===== src/rtl/fp_divider_pkg.sv =====
// Shared FP32 constants, FSM encoding and payload types for the iterative divider.
package fp_divider_pkg;

    localparam int unsigned EXP_W  = 8;
    localparam int unsigned MANT_W = 23;
    localparam int unsigned FP_W   = 1 + EXP_W + MANT_W;
    localparam int unsigned SIG_W  = MANT_W + 1;
    localparam int unsigned SUM_W  = SIG_W + 1;
    localparam int unsigned REM_W  = SIG_W + 1;
    localparam int unsigned ITERS  = 26;
    localparam int unsigned CNT_W  = 5;
    localparam int unsigned EXPI_W = 10;
    localparam int unsigned BIAS   = 127;

    localparam logic [FP_W-1:0] QNAN    = 32'h7FC0_0000;
    localparam logic [FP_W-1:0] POS_INF = 32'h7F80_0000;

    typedef enum logic [1:0] {
        IDLE = 2'd0,
        DIV  = 2'd1,
        NORM = 2'd2,
        DONE = 2'd3
    } state_t;

    typedef struct packed {
        logic              sign;
        logic [EXP_W-1:0]  exp;
        logic [MANT_W-1:0] mant;
    } fp32_t;

    function automatic logic [FP_W-1:0] signed_inf(input logic s);
        return {s, POS_INF[FP_W-2:0]};
    endfunction

    function automatic logic [FP_W-1:0] signed_zero(input logic s);
        return {s, {(FP_W-1){1'b0}}};
    endfunction

endpackage


===== src/rtl/fp_classify.sv =====
// Combinational FP32 operand classifier (sign excluded); shared with the multiplier.
module fp_classify
    import fp_divider_pkg::*;
(
    input  logic [FP_W-2:0] mag,
    output logic            zero_c,
    output logic            inf_c,
    output logic            nan_c,
    output logic            denorm_c
);

    logic exp_zero;
    logic exp_ones;
    logic mant_zero;

    always_comb begin
        exp_zero  = (mag[FP_W-2:MANT_W] == '0);
        exp_ones  = (mag[FP_W-2:MANT_W] == '1);
        mant_zero = (mag[MANT_W-1:0] == '0);
        zero_c    = exp_zero & mant_zero;
        denorm_c  = exp_zero & ~mant_zero;
        inf_c     = exp_ones & mant_zero;
        nan_c     = exp_ones & ~mant_zero;
    end

endmodule


===== src/rtl/fp_divider.sv =====
// Iterative IEEE-754 single-precision divider: restoring mantissa division,
// one quotient bit per cycle, round-to-nearest-even, denormals flushed to zero.
module fp_divider
    import fp_divider_pkg::*;
(
    input  logic            clk,
    input  logic            rst_n,
    input  logic            in_valid,
    output logic            in_ready,
    input  logic [FP_W-1:0] a,
    input  logic [FP_W-1:0] b,
    output logic            out_valid,
    input  logic            out_ready,
    output logic [FP_W-1:0] quotient,
    output logic            div_by_zero,
    output logic            invalid
);

    state_t state;

    logic              sign_q;
    logic [SIG_W-1:0]  divisor_q;
    logic [REM_W-1:0]  rem_q;
    logic [ITERS-1:0]  quo_q;
    logic [EXPI_W-1:0] exp_q;
    logic [CNT_W-1:0]  cnt_q;

    fp32_t fa;
    fp32_t fb;
    assign fa = a;
    assign fb = b;

    logic a_zero, a_inf, a_nan, a_den;
    logic b_zero, b_inf, b_nan, b_den;

    fp_classify u_class_a (
        .mag      (a[FP_W-2:0]),
        .zero_c   (a_zero),
        .inf_c    (a_inf),
        .nan_c    (a_nan),
        .denorm_c (a_den)
    );

    fp_classify u_class_b (
        .mag      (b[FP_W-2:0]),
        .zero_c   (b_zero),
        .inf_c    (b_inf),
        .nan_c    (b_nan),
        .denorm_c (b_den)
    );

    // Operand setup and special-case resolution at acceptance
    logic              sign_c;
    logic              a_z, b_z;
    logic [SIG_W-1:0]  ma_c, mb_c;
    logic              a_lt_b_c;
    logic [EXPI_W-1:0] exp_init_c;
    logic              spec_c;
    logic [FP_W-1:0]   spec_q_c;
    logic              spec_dz_c;
    logic              spec_inv_c;

    always_comb begin
        sign_c     = fa.sign ^ fb.sign;
        a_z        = a_zero | a_den;
        b_z        = b_zero | b_den;
        ma_c       = {1'b1, fa.mant};
        mb_c       = {1'b1, fb.mant};
        a_lt_b_c   = (ma_c < mb_c);
        exp_init_c = EXPI_W'(fa.exp) - EXPI_W'(fb.exp) + EXPI_W'(BIAS)
                   - EXPI_W'(a_lt_b_c);

        spec_c     = 1'b0;
        spec_q_c   = '0;
        spec_dz_c  = 1'b0;
        spec_inv_c = 1'b0;
        if (a_nan | b_nan | (a_z & b_z) | (a_inf & b_inf)) begin
            spec_c     = 1'b1;
            spec_q_c   = QNAN;
            spec_inv_c = 1'b1;
        end else if (b_z) begin
            spec_c    = 1'b1;
            spec_q_c  = signed_inf(sign_c);
            spec_dz_c = ~a_inf;
        end else if (a_inf) begin
            spec_c   = 1'b1;
            spec_q_c = signed_inf(sign_c);
        end else if (a_z | b_inf) begin
            spec_c   = 1'b1;
            spec_q_c = signed_zero(sign_c);
        end
    end

    // One restoring-division step
    logic             ge_c;
    logic [REM_W-1:0] rem_sub_c;
    logic [REM_W-1:0] rem_nxt_c;

    always_comb begin
        ge_c      = (rem_q >= REM_W'(divisor_q));
        rem_sub_c = ge_c ? (rem_q - REM_W'(divisor_q)) : rem_q;
        rem_nxt_c = rem_sub_c << 1;
    end

    // Rounding, renormalisation and range clamp of the finished quotient
    logic              guard_c;
    logic              sticky_c;
    logic              round_up_c;
    logic [SUM_W-1:0]  rnd_sum_c;
    logic [EXPI_W-1:0] exp_fin_c;
    logic [MANT_W-1:0] frac_c;
    logic [FP_W-1:0]   norm_q_c;

    always_comb begin
        guard_c    = quo_q[1];
        sticky_c   = quo_q[0] | (|rem_q);
        round_up_c = guard_c & (sticky_c | quo_q[2]);
        rnd_sum_c  = {1'b0, quo_q[ITERS-1:2]} + SUM_W'(round_up_c);
        exp_fin_c  = exp_q + EXPI_W'(rnd_sum_c[SUM_W-1]);
        frac_c     = rnd_sum_c[SUM_W-1] ? rnd_sum_c[SUM_W-2:1]
                                        : rnd_sum_c[MANT_W-1:0];
        if ($signed(exp_fin_c) >= 10'sd255) begin
            norm_q_c = signed_inf(sign_q);
        end else if ($signed(exp_fin_c) <= 10'sd0) begin
            norm_q_c = signed_zero(sign_q);
        end else begin
            norm_q_c = {sign_q, exp_fin_c[EXP_W-1:0], frac_c};
        end
    end

    // Control FSM and datapath registers
    always_ff @(posedge clk) begin
        if (!rst_n) begin
            state       <= IDLE;
            in_ready    <= 1'b1;
            out_valid   <= 1'b0;
            quotient    <= '0;
            div_by_zero <= 1'b0;
            invalid     <= 1'b0;
            sign_q      <= 1'b0;
            divisor_q   <= '0;
            rem_q       <= '0;
            quo_q       <= '0;
            exp_q       <= '0;
            cnt_q       <= '0;
        end else begin
            case (state)
                IDLE: begin
                    if (in_valid && in_ready) begin
                        in_ready <= 1'b0;
                        if (spec_c) begin
                            quotient    <= spec_q_c;
                            div_by_zero <= spec_dz_c;
                            invalid     <= spec_inv_c;
                            out_valid   <= 1'b1;
                            state       <= DONE;
                        end else begin
                            sign_q    <= sign_c;
                            divisor_q <= mb_c;
                            rem_q     <= a_lt_b_c ? {ma_c, 1'b0} : {1'b0, ma_c};
                            quo_q     <= '0;
                            exp_q     <= exp_init_c;
                            cnt_q     <= '0;
                            state     <= DIV;
                        end
                    end
                end
                DIV: begin
                    rem_q <= rem_nxt_c;
                    quo_q <= {quo_q[ITERS-2:0], ge_c};
                    cnt_q <= cnt_q + CNT_W'(1);
                    if (cnt_q == CNT_W'(ITERS - 1)) begin
                        state <= NORM;
                    end
                end
                NORM: begin
                    quotient    <= norm_q_c;
                    div_by_zero <= 1'b0;
                    invalid     <= 1'b0;
                    out_valid   <= 1'b1;
                    state       <= DONE;
                end
                DONE: begin
                    if (out_ready) begin
                        out_valid <= 1'b0;
                        in_ready  <= 1'b1;
                        state     <= IDLE;
                    end
                end
                default: begin
                    state     <= IDLE;
                    in_ready  <= 1'b1;
                    out_valid <= 1'b0;
                end
            endcase
        end
    end

endmodule

===== config.mk =====
export PLATFORM = asap7
export DESIGN_NAME = fp_divider
export DESIGN_NICKNAME = d
export VERILOG_FILES = /design/src/rtl/fp_divider_pkg.sv /design/src/rtl/fp_classify.sv /design/src/rtl/fp_divider.sv
export SDC_FILE = /design/constraint.sdc
export NUM_CORES = 1
export LEC_CHECK = 0
export BUFFER_PORTS_ARGS = -buffer_cell BUFx2_ASAP7_75t_R
export CAP_MARGIN = 10
export CORE_MARGIN = 2.5
export CORE_UTILIZATION = 30
export CORNER = WC
export CTS_CLUSTER_DIAMETER = 8
export DETAILED_ROUTE_END_ITERATION = 7
export SLEW_MARGIN = 20
export SYNTH_ARGS = -nofsm -noshare
export SYNTH_HDL_FRONTEND = slang
export SYNTH_SLANG_ARGS = --single-unit

===== constraint.sdc =====
# times in ps, capacitances in fF
create_clock -name clk -period 1635 [get_ports clk]
set_clock_uncertainty 10 [all_clocks]
set_input_delay 327 -clock clk [delete_from_list [all_inputs] [get_ports clk]]
set_output_delay 327 -clock clk [all_outputs]
set_load 3 [all_outputs]

# Yosys cells after proc, flatten, opt, wreduce, memory -nomap -nowiden
# Index checks and enable logic that the tools add are counted.
# Widths: inputs -> output; s select.
[classes] addsub=7 mul=0 div=0 magnitude_cmp=4 eq_ne=11 shifts=0 n_mux=46 bitwise=24 reduce_logical=17
[op_table] cell="$mux 32" count=6
[op_table] cell="$mux 25" count=3
[op_table] cell="$pmux 32 s2" count=1
[op_table] cell="$mux 31" count=2
[op_table] cell="$mux 26" count=2
[op_table] cell="$pmux 26 s2" count=1
[op_table] cell="$pmux 25 s2" count=1
[op_table] cell="$logic_not 23->1" count=2
[op_table] cell="$add 24x1->25" count=1
[op_table] cell="$ge 25x24->1" count=1
[op_table] cell="$reduce_or 25->1" count=1
[op_table] cell="$lt 24x24->1" count=1
[op_table] cell="$mux 24" count=1
[op_table] cell="$sub 24x24->24" count=1
[op_table] cell="$mux 23" count=1
[op_table] cell="$eq 8x8->1 const B" count=2
[op_table] cell="$logic_not 8->1" count=2
[op_table] cell="$mux 1" count=16
[op_table] cell="$reduce_and 3->1" count=5
[op_table] cell="$and 1x1->1" count=11
[op_table] cell="$add 10x1->10" count=1
[op_table] cell="$add 9x8->10 const B" count=1
[op_table] cell="$ge 10x9->1 const B" count=1
[op_table] cell="$le 10x1->1 const B" count=1
[op_table] cell="21 further kinds" count=44
[totals] regBits=129 latchBits=0 ram_bits=0 rom_bits=0 inputBits=68 out_inout_bits=36 wordCells=121 n_memories=0

# Longest topological paths before layout
# Gate-level depths: netlist of run 1.
[logic_depth] word_depth=12 ltp_mapped=17 ltp_nobuf=16

# Hierarchy
# A second synthesis of run 1 with hierarchy kept.
[hier_totals] hier_cells=1124 area_unflattened_um2=136.367
[modules_own_cells] module="fp_divider" instances=1 cells_per_inst=1082 area_each_um2=131.759
[modules_own_cells] module="fp_classify" instances=2 cells_per_inst=21 area_each_um2=2.304

# Least setup slack after synthesis of run 1
# OpenSTA, ideal clock, no wires.
[synth_path] kind="input port to flip-flop" from="input port a[23]" to="register exp_q[8]" arrival_ps=943.7 t_required_ps=1616.5 setup_slack_ps=672.9 cell_stages=17 path_buffers=1 path_cell_list="INVx1 > NAND2x1 > FAx1 > INVx1 > FAx1 > INVx1 > FAx1 > INVx1 > FAx1 > FAx1 > INVx1 > AND4x1 > OA211x2 > AO21x1 > XNOR2x2 > OA211x2 > BUFx2"
[synth_via] elab_chain_len=10 word_cells_on_any_way=22 classes_between="add/sub (3); eq/ne (1); mux (4); bitwise (12); reduce/logical (2)"
[synth_lines] element="start, declared" line_no="fp_divider.sv:10" source="input logic [FP_W-1:0] a,"
[synth_lines] element="branches (longest 10 deep; another with $add 9x8->10)"
[synth_lines] element="end signal, assigned" line_no="fp_divider.sv:162" source="exp_q <= exp_init_c;"
[synth_lines] element="end, declared" line_no="fp_divider.sv:25" source="logic [EXPI_W-1:0] exp_q;"
# Parallel ways; which one is timed is not known.
# A chain may end at the register's enable or synchronous reset.

# Worst setup path in the final report of run 1
[layout_path] from="input port b[28]" to="register divisor_q[18]"
[layout_via] elab_chain_len=9 word_cells_on_any_way=19 classes_between="eq/ne (1); mux (4); bitwise (12); reduce/logical (2)"
[layout_lines] element="start, declared" line_no="fp_divider.sv:11" source="input logic [FP_W-1:0] b,"
[layout_lines] element="$eq 8x8->1 / $logic_not 8->1 (equally long branches)" line_no="fp_classify.sv:18, fp_classify.sv:17"
[layout_lines] element="$and 1x1->1 (on tied branches)" line_no="fp_classify.sv:22, fp_classify.sv:20, fp_classify.sv:21"
[layout_lines] element="$or 1x1->1 (on tied branches)" line_no="fp_divider.sv:88, fp_divider.sv:66"
[layout_lines] element="$mux 1 / $and 1x1->1 (equally long branches)" line_no="fp_divider.sv:88, fp_divider.sv:77"
[layout_lines] element="$mux 1 / $or 1x1->1 (equally long branches)" line_no="fp_divider.sv:85, fp_divider.sv:77"
[layout_lines] element="$mux 1 / $or 1x1->1 (equally long branches)" line_no="fp_divider.sv:81, fp_divider.sv:77"
[layout_lines] element="$mux 1 (*)" line_no="fp_divider.sv:77" source="if (a_nan | b_nan | (a_z & b_z) | (a_inf & b_inf)) begin"
[layout_lines] element="$not 1->1 (no line) (*)"
[layout_lines] element="$reduce_and 3->1 (no line) (*)"
[layout_lines] element="end signal, assigned" line_no="fp_divider.sv:159" source="divisor_q <= mb_c;"
[layout_lines] element="end, declared" line_no="fp_divider.sv:22" source="logic [SIG_W-1:0] divisor_q;"
# Every way passes the cells marked *; elsewhere a longest branch is shown, timed or not.

==> results of run 1 <==
==> path summary, 6_finish.rpt <==
kind	startpoint	to	slack [ps]	cells past startpoint
worst max-delay path	b[28]	divisor_q[18]$_SDFFE_PN0P_	725	10
worst min-delay path	quotient[5]$_SDFFE_PN0P_	quotient[5]$_SDFFE_PN0P_	68	1
worst max register to register	quo_q[2]$_SDFFE_PN0P_	quotient[17]$_SDFFE_PN0P_	765	10
worst min register to register	quotient[5]$_SDFFE_PN0P_	quotient[5]$_SDFFE_PN0P_	68	1
==> layout make-up <==
cell class	instances	area share
clock buffer	23	0.0451
clock inverter	8	0.00857
inverter	138	0.0394
multi-input combinational	778	0.576
sequential	129	0.246
tap	158	0.0301
timing repair buffer	115	0.0551
==> power breakdown <==
| part | switching (W) | internal [W] | leakage, nW |
|---|---|---|---|
| clock network | 0.0000384 | 0.0000739 | 168 |
| registers | 0.0000122 | 0.0000896 | 342 |
| logic | 0.0000929 | 0.000104 | 1340 |
| total | 0.000144 | 0.000268 | 1850 |
==> state kept, by name, summed over array words and instances (netlist names), 2 cells and up <==
name	cells
exp_q	10
rem_q	25
divisor_q	24
state	2
cnt_q	5
quotient	32
quo_q	26
==> layer usage <==
metal  vias up  wire [um]
M7           -          0
M6           0          0
M5           0        122
M4          56        375
M3         521       1610
M2        5879       1510
M1        4045          -
==> stage by stage <==
stage	worst slack, ps	instance area (um2)
6_report	725	153
5_1_grt	700	153
4_1_cts	727	153
3_5_place_dp	620	145
3_3_place_gp	627	145
2_1_floorplan	673	141
==> kinds of logic after synthesis <==
kind of cell,Yosys count,synth area share
XOR/XNOR,93,0.106
AND/OR/NAND/NOR,331,0.217
buffers and inverters,257,0.106
AO/OA/AOI/OAI,333,0.279
adder cells (fa/ha/maj),21,0.0242
flip-flops,129,0.267
==> critical path, cell delays in order <==
cell and delay, ps:
BUFx2 32, OR4x1 63, NOR2x1 36, OR2x2 41, OR3x1 45, OR3x1 106
OR2x2 122, BUFx2 118, NAND2x1 26, OA211x2 60
==> cells in the mapped netlist, types with 5 or more instances <==
cell,n
AND3x1,29
OR5x1,10
FAx1,9
AND2x2,81
OAI22x1,27
XOR2x2,22
INVx1,138
AO32x1,26
BUFx3,15
AND4x1,16
OA211x2,64
AOI211x1,6
AO22x1,14
AO21x1,56
OR4x1,21
NOR2x1,22
OR3x1,54
AO221x1,12
OR2x2,26
OA21x2,64
BUFx2,104
XNOR2x2,71
AOI21x1,20
OAI21x1,24
AND5x1,10
MAJx2,12
NAND2x1,55
DFFHQNx1,129
OA31x2,5
==> placed cells by master, fill, tap and decap left out, types with 5 or more instances in the layout <==
cell type,count
OA211x2,64
BUFx16f,16
AND4x1,16
MAJx2,12
OA21x2,64
AOI211x1,6
OR5x1,10
NAND2x1,55
OR2x2,26
INVx1,138
AND2x2,81
OR3x1,54
OR4x1,21
AO22x1,14
XNOR2x2,71
FAx1,9
AO21x1,56
AOI21x1,20
AND3x1,29
DFFHQNx1,129
AO32x1,26
OAI22x1,27
AO221x1,12
BUFx2,113
OA31x2,5
OAI21x1,24
AND5x1,10
XOR2x2,22
NOR2x1,22
==> run metrics, run 1 <==
max-slew violation count 0; largest net degree at the start of global routing 71; Initial Util 0.305; grt M3 use 0.110; Die Wd 26.7 um; synth warn 1; total wire length between 3000 and 4000 um; leakage power 1850 nW; final period utilization 0.557; cell taking the most area after synthesis DFFHQNx1; Layout area overhead 8.80%; unrepaired setup endpoints after global routing false; Cell variety after synth 39; Routed Antenna Nets 0; Max Clk Rate ~1100 MHz; CTS max path bufs 2; worst hold slack a little under 70 ps; Root Driver BUFx8; hold_buf cts 0; total power 0.000413 W; die boundary height approximately 27 um; footprint of the multi-input gates roughly 90 um2; placed insts approximately 1300; syn avg cell area around 0.12 um2; IO Count between 100 and 150; Mapped Area 141 um2; register area share after synthesis 0.267; ranking of synthesized cells by area DFFHQNx1 (27%), XNOR2x2 (8.1%), BUFx2 (5.4%), OA211x2 (5.3%), AND2x2 (5.0%); Post-CTS Setup Inserts 0; Routed WL per cell about 2.7 um; grt M2 use 0.143; total CTS buffers 17; final core utilization 0.332; PostCTS Resize Cnt 0; final hold violations 0; global route total overflow 0; worst-skew pair later-pin latency between 100 and 150 ps; worst vdd ir 1.18 mV; H-tree depth 4; max_cap viols 0; DR vias ~11000; measured slew at the worst slew-check pin between 200 and 250 ps; min Tclk post-route between 900 and 1000 ps; Filler Cells Inserted approximately 2100; DRC errors left 0; row count between 70 and 80; top cell type's share of synthesized area 0.267; Net Count, Synth roughly 1200; Worst slew margin 0.306; TritonCTS Sinks 129; Post-Synthesis Cells roughly 1200; drt pass-1 iters 4; total track usage 0.0598; share of cells above drive strength 1 0.421; post-route setup TNS 0 ps; worst-path maximum fanout 24; Clock Pin Slew Worst Setup and Hold Paths 20 ps; antenna cells 0; routed vias/inst just under 8; vias in the first global route 9339; Final nets about 1300; Starting DRT DRC Count about 220; GP Congestion between 0.5 and 0.6; non-filler instance count after layout about 1300; CP Capture Type flop; CTS tree built; M4 Track Usage GR 0.0231; Main synth FF type DFFHQNx1; arrival time worst endpoint between 900 and 1000 ps; crit start category input port; first-pass GRT wire length between 5000 and 6000 um; Detail Placement HPWL between 2000 and 3000 um; Power Density 2700 nW/um2; status complete, no violations; WS Path Type input port to flop; Yosys reg bits ~130; die area 711 um2; Final setup viols 0; Port Buf Inserts just over 100; FFs w/ async S/R, synth 0; FF/Latch Area 37.6 um2; Hold Crit Class flop to flop; busiest grt layer M2; Worst Path Required around 1700 ps; Core ar. 461 um2
Note: power is estimated with default switching activity, not from simulation.
==> inputs of run 2 (changes only) <==
Clock period 1635 ps to 774 ps, I/O delays scaled along.
==> run metrics, run 2 (synthesis results as in run 1) <==
status complete, no violations; antenna cells 0 (unchanged); Root Driver BUFx8; Detail Placement HPWL 2810 um (+1.7%); hold_buf cts 0 (unchanged); Power Density 5550 nW/um2 (+110%); Clock Pin Slew Worst Setup and Hold Paths 19 ps (about the same); PostCTS Resize Cnt 0 (unchanged); leakage power 1920 nW (+4.2%); Core ar. 461 um2 (unchanged); placed insts 1370 (+3.9%); WS Path Type flop to flop; IO Count 104 (unchanged); most frequent cells in the layout BUFx2 (159), INVx1 (136), DFFHQNx1 (129); biggest regs quotient x32, quo_q x26, rem_q x25; vias in the first global route 9698 (+3.8%); routed vias/inst 7.69 (-1.2%); Routed Antenna Nets 0 (unchanged); cell family with most CP delay compound AO/OA/AOI/OAI gates; final hold violations 0 (unchanged); TritonCTS Sinks 129 (unchanged); die area 711 um2 (unchanged); Final setup viols 0 (unchanged); CTS max path bufs 2 (unchanged); DRC errors left 0 (unchanged); measured slew at the worst slew-check pin 176 ps (-46.4 ps); Die Wd 26.7 um (unchanged); H-tree depth 4 (unchanged); Critical-path top delay cell DFFHQNx1; total CTS buffers 17 (unchanged); Filler Cells Inserted 2154 (+2.7%); max reg flops 32 (unchanged); Layout area overhead 12.1%; unrepaired setup endpoints after global routing false; total track usage 0.0607 (+0.000882); global route total overflow 0 (unchanged); total wire length 3640 um (+0.91%); max_cap viols 0 (unchanged); min Tclk post-route approximately 750 ps; worst-path maximum fanout 5 (-79%); drt pass-1 iters 4 (unchanged); Worst slew margin 0.451 (+0.145); Max Clk Rate between 1000 and 1500 MHz; slowest stage delay, CP 83 ps (-40 ps); GP Congestion 0.586 (+0.98%); M4 Wirelength 351 um (-6.4%); WP buf/inv 2 (unchanged); share of cells above drive strength 1 0.449 (+0.0279); CP Capture Type flop; DR vias 10803 (+2.9%); M3 WL 1640 um (+1.9%); worst-skew pair later-pin latency 117 ps (+3 ps); Cell Chain, Critical Path INVx1 -> OA222x2 -> OR3x1 -> INVx1 -> FAx1 -> MAJx2 -> MAJx2 -> AOI221x1 -> OR3x1 -> OA211x2 -> OA31x2 -> XOR2x2 -> OR4x1 -> AO32x1; setup ws final 19.3 ps (-705 ps); arrival time worst endpoint 848 ps (-144 ps); Starting DRT DRC Count 245 (+9.9%); DP Worst Slack -43.8 ps (-664 ps); die boundary height 26.7 um (unchanged); Worst Path Required 868 ps (-850 ps); final period utilization 0.975; worst vdd ir 2.43 mV (+110%); crit start category flop; Reg with most FFs quotient; Routed WL per cell 2.60 um (-3.0%); largest net degree at the start of global routing 44 (-38%); Initial Util 0.305 (unchanged); Routed M2 length 1510 um (+0.40%); max-slew violation count 0 (unchanged); most common cell after layout, fill and taps aside BUFx2; first-pass GRT wire length 5470 um (+1.6%); Port Buf Inserts 103 (unchanged); row count 79 (unchanged); CTS tree built; non-filler instance count after layout 1404 (+4.1%); Hold Crit Class flop to flop; Final nets 1310 (+4.3%); post-route setup TNS 0 ps (unchanged)
[run 2: changes by cell type in the layout (fill, tap and decap cells not counted), sizes merged]
cell / before / now
BUF: 138 / 189
CKINVDC: 2 / 4
INV: 144 / 146
[run 2: area by class of cell]
type | instances | area, um2 | area share
clock buffers | 20 | 6.30 | 0.0399
clock inverters | 12 | 2.17 | 0.0138
inverters | 138 | 6.20 | 0.0393
multi-input cells | 778 | 88.2 | 0.559
flip-flops and latches | 129 | 37.6 | 0.238
well taps | 158 | 4.61 | 0.0292
repair buffers | 169 | 12.7 | 0.0803
[run 2: timing repair]
action,CTS,global route
endpoints found under the setup margin,0,1
setup buffers,0,2
endpoints found under the hold margin,0,0
[run 2: per-layer routing]
metal / vias to the layer above / global-route usage / share of wire
M1: 4155 / - / -
M7: - / 0 / 0
M6: 0 / 0 / 0
M4: 67 / 0.0226 / 0.096
M2: 6039 / 0.142 / 0.41
M3: 542 / 0.113 / 0.45
M5: 0 / 0.0192 / 0.039
[run 2: stage by stage]
stage	power, W	area, um2	utilization	hold slack, ps
detailed placement	0.000641	149	0.324	68.7
CTS	0.000874	158	0.342	69.6
global route	0.000903	158	0.343	72.2
global placement	0.000640	149	0.324	68.1
floorplan	0.000591	141	-	64.3
finish	0.000875	158	0.343	69.3
[run 2: worst paths after layout]
path / startpoint / end / slack, ps / depth (start not counted)
max: rem_q[2]$_SDFFE_PN0P_ / rem_q[23]$_SDFFE_PN0P_ / 19 / 14
min: quotient[5]$_SDFFE_PN0P_ / quotient[5]$_SDFFE_PN0P_ / 69 / 1
max reg2reg: rem_q[2]$_SDFFE_PN0P_ / rem_q[23]$_SDFFE_PN0P_ / 19 / 14
min reg2reg: quotient[5]$_SDFFE_PN0P_ / quotient[5]$_SDFFE_PN0P_ / 69 / 1
[run 2: power by group]
part           switching, W  total (W)  internal, W
clock             0.0000868   0.000233     0.000146
sequential        0.0000243   0.000214     0.000189
combinational      0.000199   0.000428     0.000228
==> inputs of run 3 (changes only) <==
Clock period 774 ps to 870 ps, I/O delays scaled along.
==> run metrics, run 3 (synthesis results as in run 1) <==
DRC errors left 0 (unchanged); measured slew at the worst slew-check pin 239 ps (+63.0 ps); Max Clk Rate 1220 MHz (-8.0%); max-slew violation count 0 (unchanged); CP Capture Type flop; vias in the first global route 9310 (-4.0%); Initial Util 0.305 (unchanged); row count 79 (unchanged); slowest stage delay, CP 105 ps (+22 ps); share of cells above drive strength 1 0.430 (-0.0193); total CTS buffers 17 (unchanged); Post-CTS Setup Inserts 0 (unchanged); PostCTS Resize Cnt 0 (unchanged); final hold violations 0 (unchanged); Die Wd 26.7 um (unchanged); Routed WL per cell 2.60 um (+0.14%); total power 0.000761 W (-13%); global route total overflow 0 (unchanged); most common cell after layout, fill and taps aside INVx1; worst-skew pair later-pin latency 117 ps (about the same); first-pass GRT wire length 5290 um (-3.3%); Routed Antenna Nets 0 (unchanged); leakage power 1860 nW (-3.5%); Worst slew margin 0.254 (-0.197); Starting DRT DRC Count 273 (+11%); busiest grt layer M2; R2R depth 10 (-4); non-filler instance count after layout 1367 (-2.6%); drt pass-1 iters 4 (unchanged); total wire length 3550 um (-2.5%); IO Count 104 (unchanged); placed insts 1335 (-2.6%); worst-path maximum fanout 17 (+12); cell family with most CP delay simple AND/OR/NAND/NOR gates; Final setup viols 0 (unchanged); Worst Path Required 950 ps (+82 ps); Core ar. 461 um2 (unchanged); die boundary height 26.7 um (unchanged); GP Congestion 0.570 (-2.8%); total track usage 0.0586 (-0.00208); antenna cells 0 (unchanged); unrepaired setup endpoints after global routing false; setup ws final 49.8 ps (+30.5 ps); Port Buf Inserts 103 (unchanged); grt M2 use 0.138 (-0.00381); H-tree depth 4 (unchanged); DP Worst Slack 28.1 ps (+72.0 ps); grt M3 use 0.112 (-0.00157); Root Driver BUFx8; Clock Pin Slew Worst Setup and Hold Paths 22 ps (+3 ps); Worst Hold Depth 1 (unchanged); Hold Crit Class flop to flop; max_cap viols 0 (unchanged); Critical-path top delay cell DFFHQNx1; Cell Chain, Critical Path OR5x1 -> OR5x1 -> OR4x1 -> OR2x2 -> OR4x1 -> OAI21x1 -> OR2x2 -> AND4x2 -> AND2x4 -> AO32x1; min Tclk post-route 820 ps (+65.5 ps); Stages on worst setup path 10 (-4); biggest regs quotient x32, quo_q x26, rem_q x25; DR vias 10639 (-1.5%); TritonCTS Sinks 129 (unchanged); largest net degree at the start of global routing 82 (+86%); arrival time worst endpoint 900 ps (+51 ps); most frequent cells in the layout INVx1 (138), DFFHQNx1 (129), BUFx2 (126); worst vdd ir 2.75 mV (+13%); final core utilization 0.335 (-0.00725); WS Path Type flop to flop; routed vias/inst 7.78 (+1.1%); hold_buf cts 0 (unchanged); crit start category flop; max reg flops 32 (unchanged); Detail Placement HPWL 2740 um (-2.2%); Layout area overhead 9.76%; die area 711 um2 (unchanged); status complete, no violations; post-route setup TNS 0 ps (unchanged); CTS max path bufs 2 (unchanged); M4 Track Usage GR 0.0219 (-0.000705); Reg with most FFs quotient; final period utilization 0.943 (-0.0323); CTS tree built; WP buf/inv 0 (-2); Final nets 1273 (-2.8%); r2r setup slk 50 ps (+31 ps); Power Density 4930 nW/um2 (-11%)
[run 3: changes by cell type in the layout (fill, tap and decap cells not counted), moves of 2 or more]
cell | before | now
BUFx2 | 159 | 126
BUFx5 | 3 | 1
CKINVDCx8 | 0 | 2
INVx1 | 136 | 138
INVx3 | 1 | 3
[run 3: through the flow]
step           hold WS (ps)  cell area [um2]
2_1_floorplan          64.3              141
3_3_place_gp           72.7              146
3_5_place_dp           73.1              146
4_1_cts                73.2              154
5_1_grt                76.9              154
6_report               70.9              154
[run 3: power by group]
part           internal, W  total, W  switching (W)
clock network     0.000121  0.000196      0.0000754
registers         0.000168  0.000191      0.0000226
logic             0.000198  0.000373       0.000174
total             0.000487  0.000761       0.000272
[run 3: final timing paths]
kind	start	to
max reg2reg	quo_q[4]$_SDFFE_PN0P_	quotient[14]$_SDFFE_PN0P_
min reg2reg	quotient[5]$_SDFFE_PN0P_	quotient[5]$_SDFFE_PN0P_
max	quo_q[4]$_SDFFE_PN0P_	quotient[14]$_SDFFE_PN0P_
min	quotient[5]$_SDFFE_PN0P_	quotient[5]$_SDFFE_PN0P_
[run 3: per-layer routing]
| metal | part of all wire | up-vias | routed length (um) |
|---|---|---|---|
| M7 | 0 | - | 0 |
| M6 | 0 | 0 | 0 |
| M5 | 0.030 | 0 | 105 |
| M4 | 0.10 | 52 | 362 |
| M3 | 0.46 | 552 | 1630 |
| M2 | 0.41 | 5955 | 1450 |
| M1 | - | 4080 | - |
[run 3: area by class of cell]
| type | count | area [um2] |
|---|---|---|
| clock buffer | 19 | 5.82 |
| clock inverter | 13 | 2.39 |
| fill | 2089 | 306 |
| inverter | 138 | 6.04 |
| multi-input combinational | 778 | 88.2 |
| sequential | 129 | 37.6 |
| tap | 158 | 4.61 |
| timing repair buffer | 132 | 9.81 |
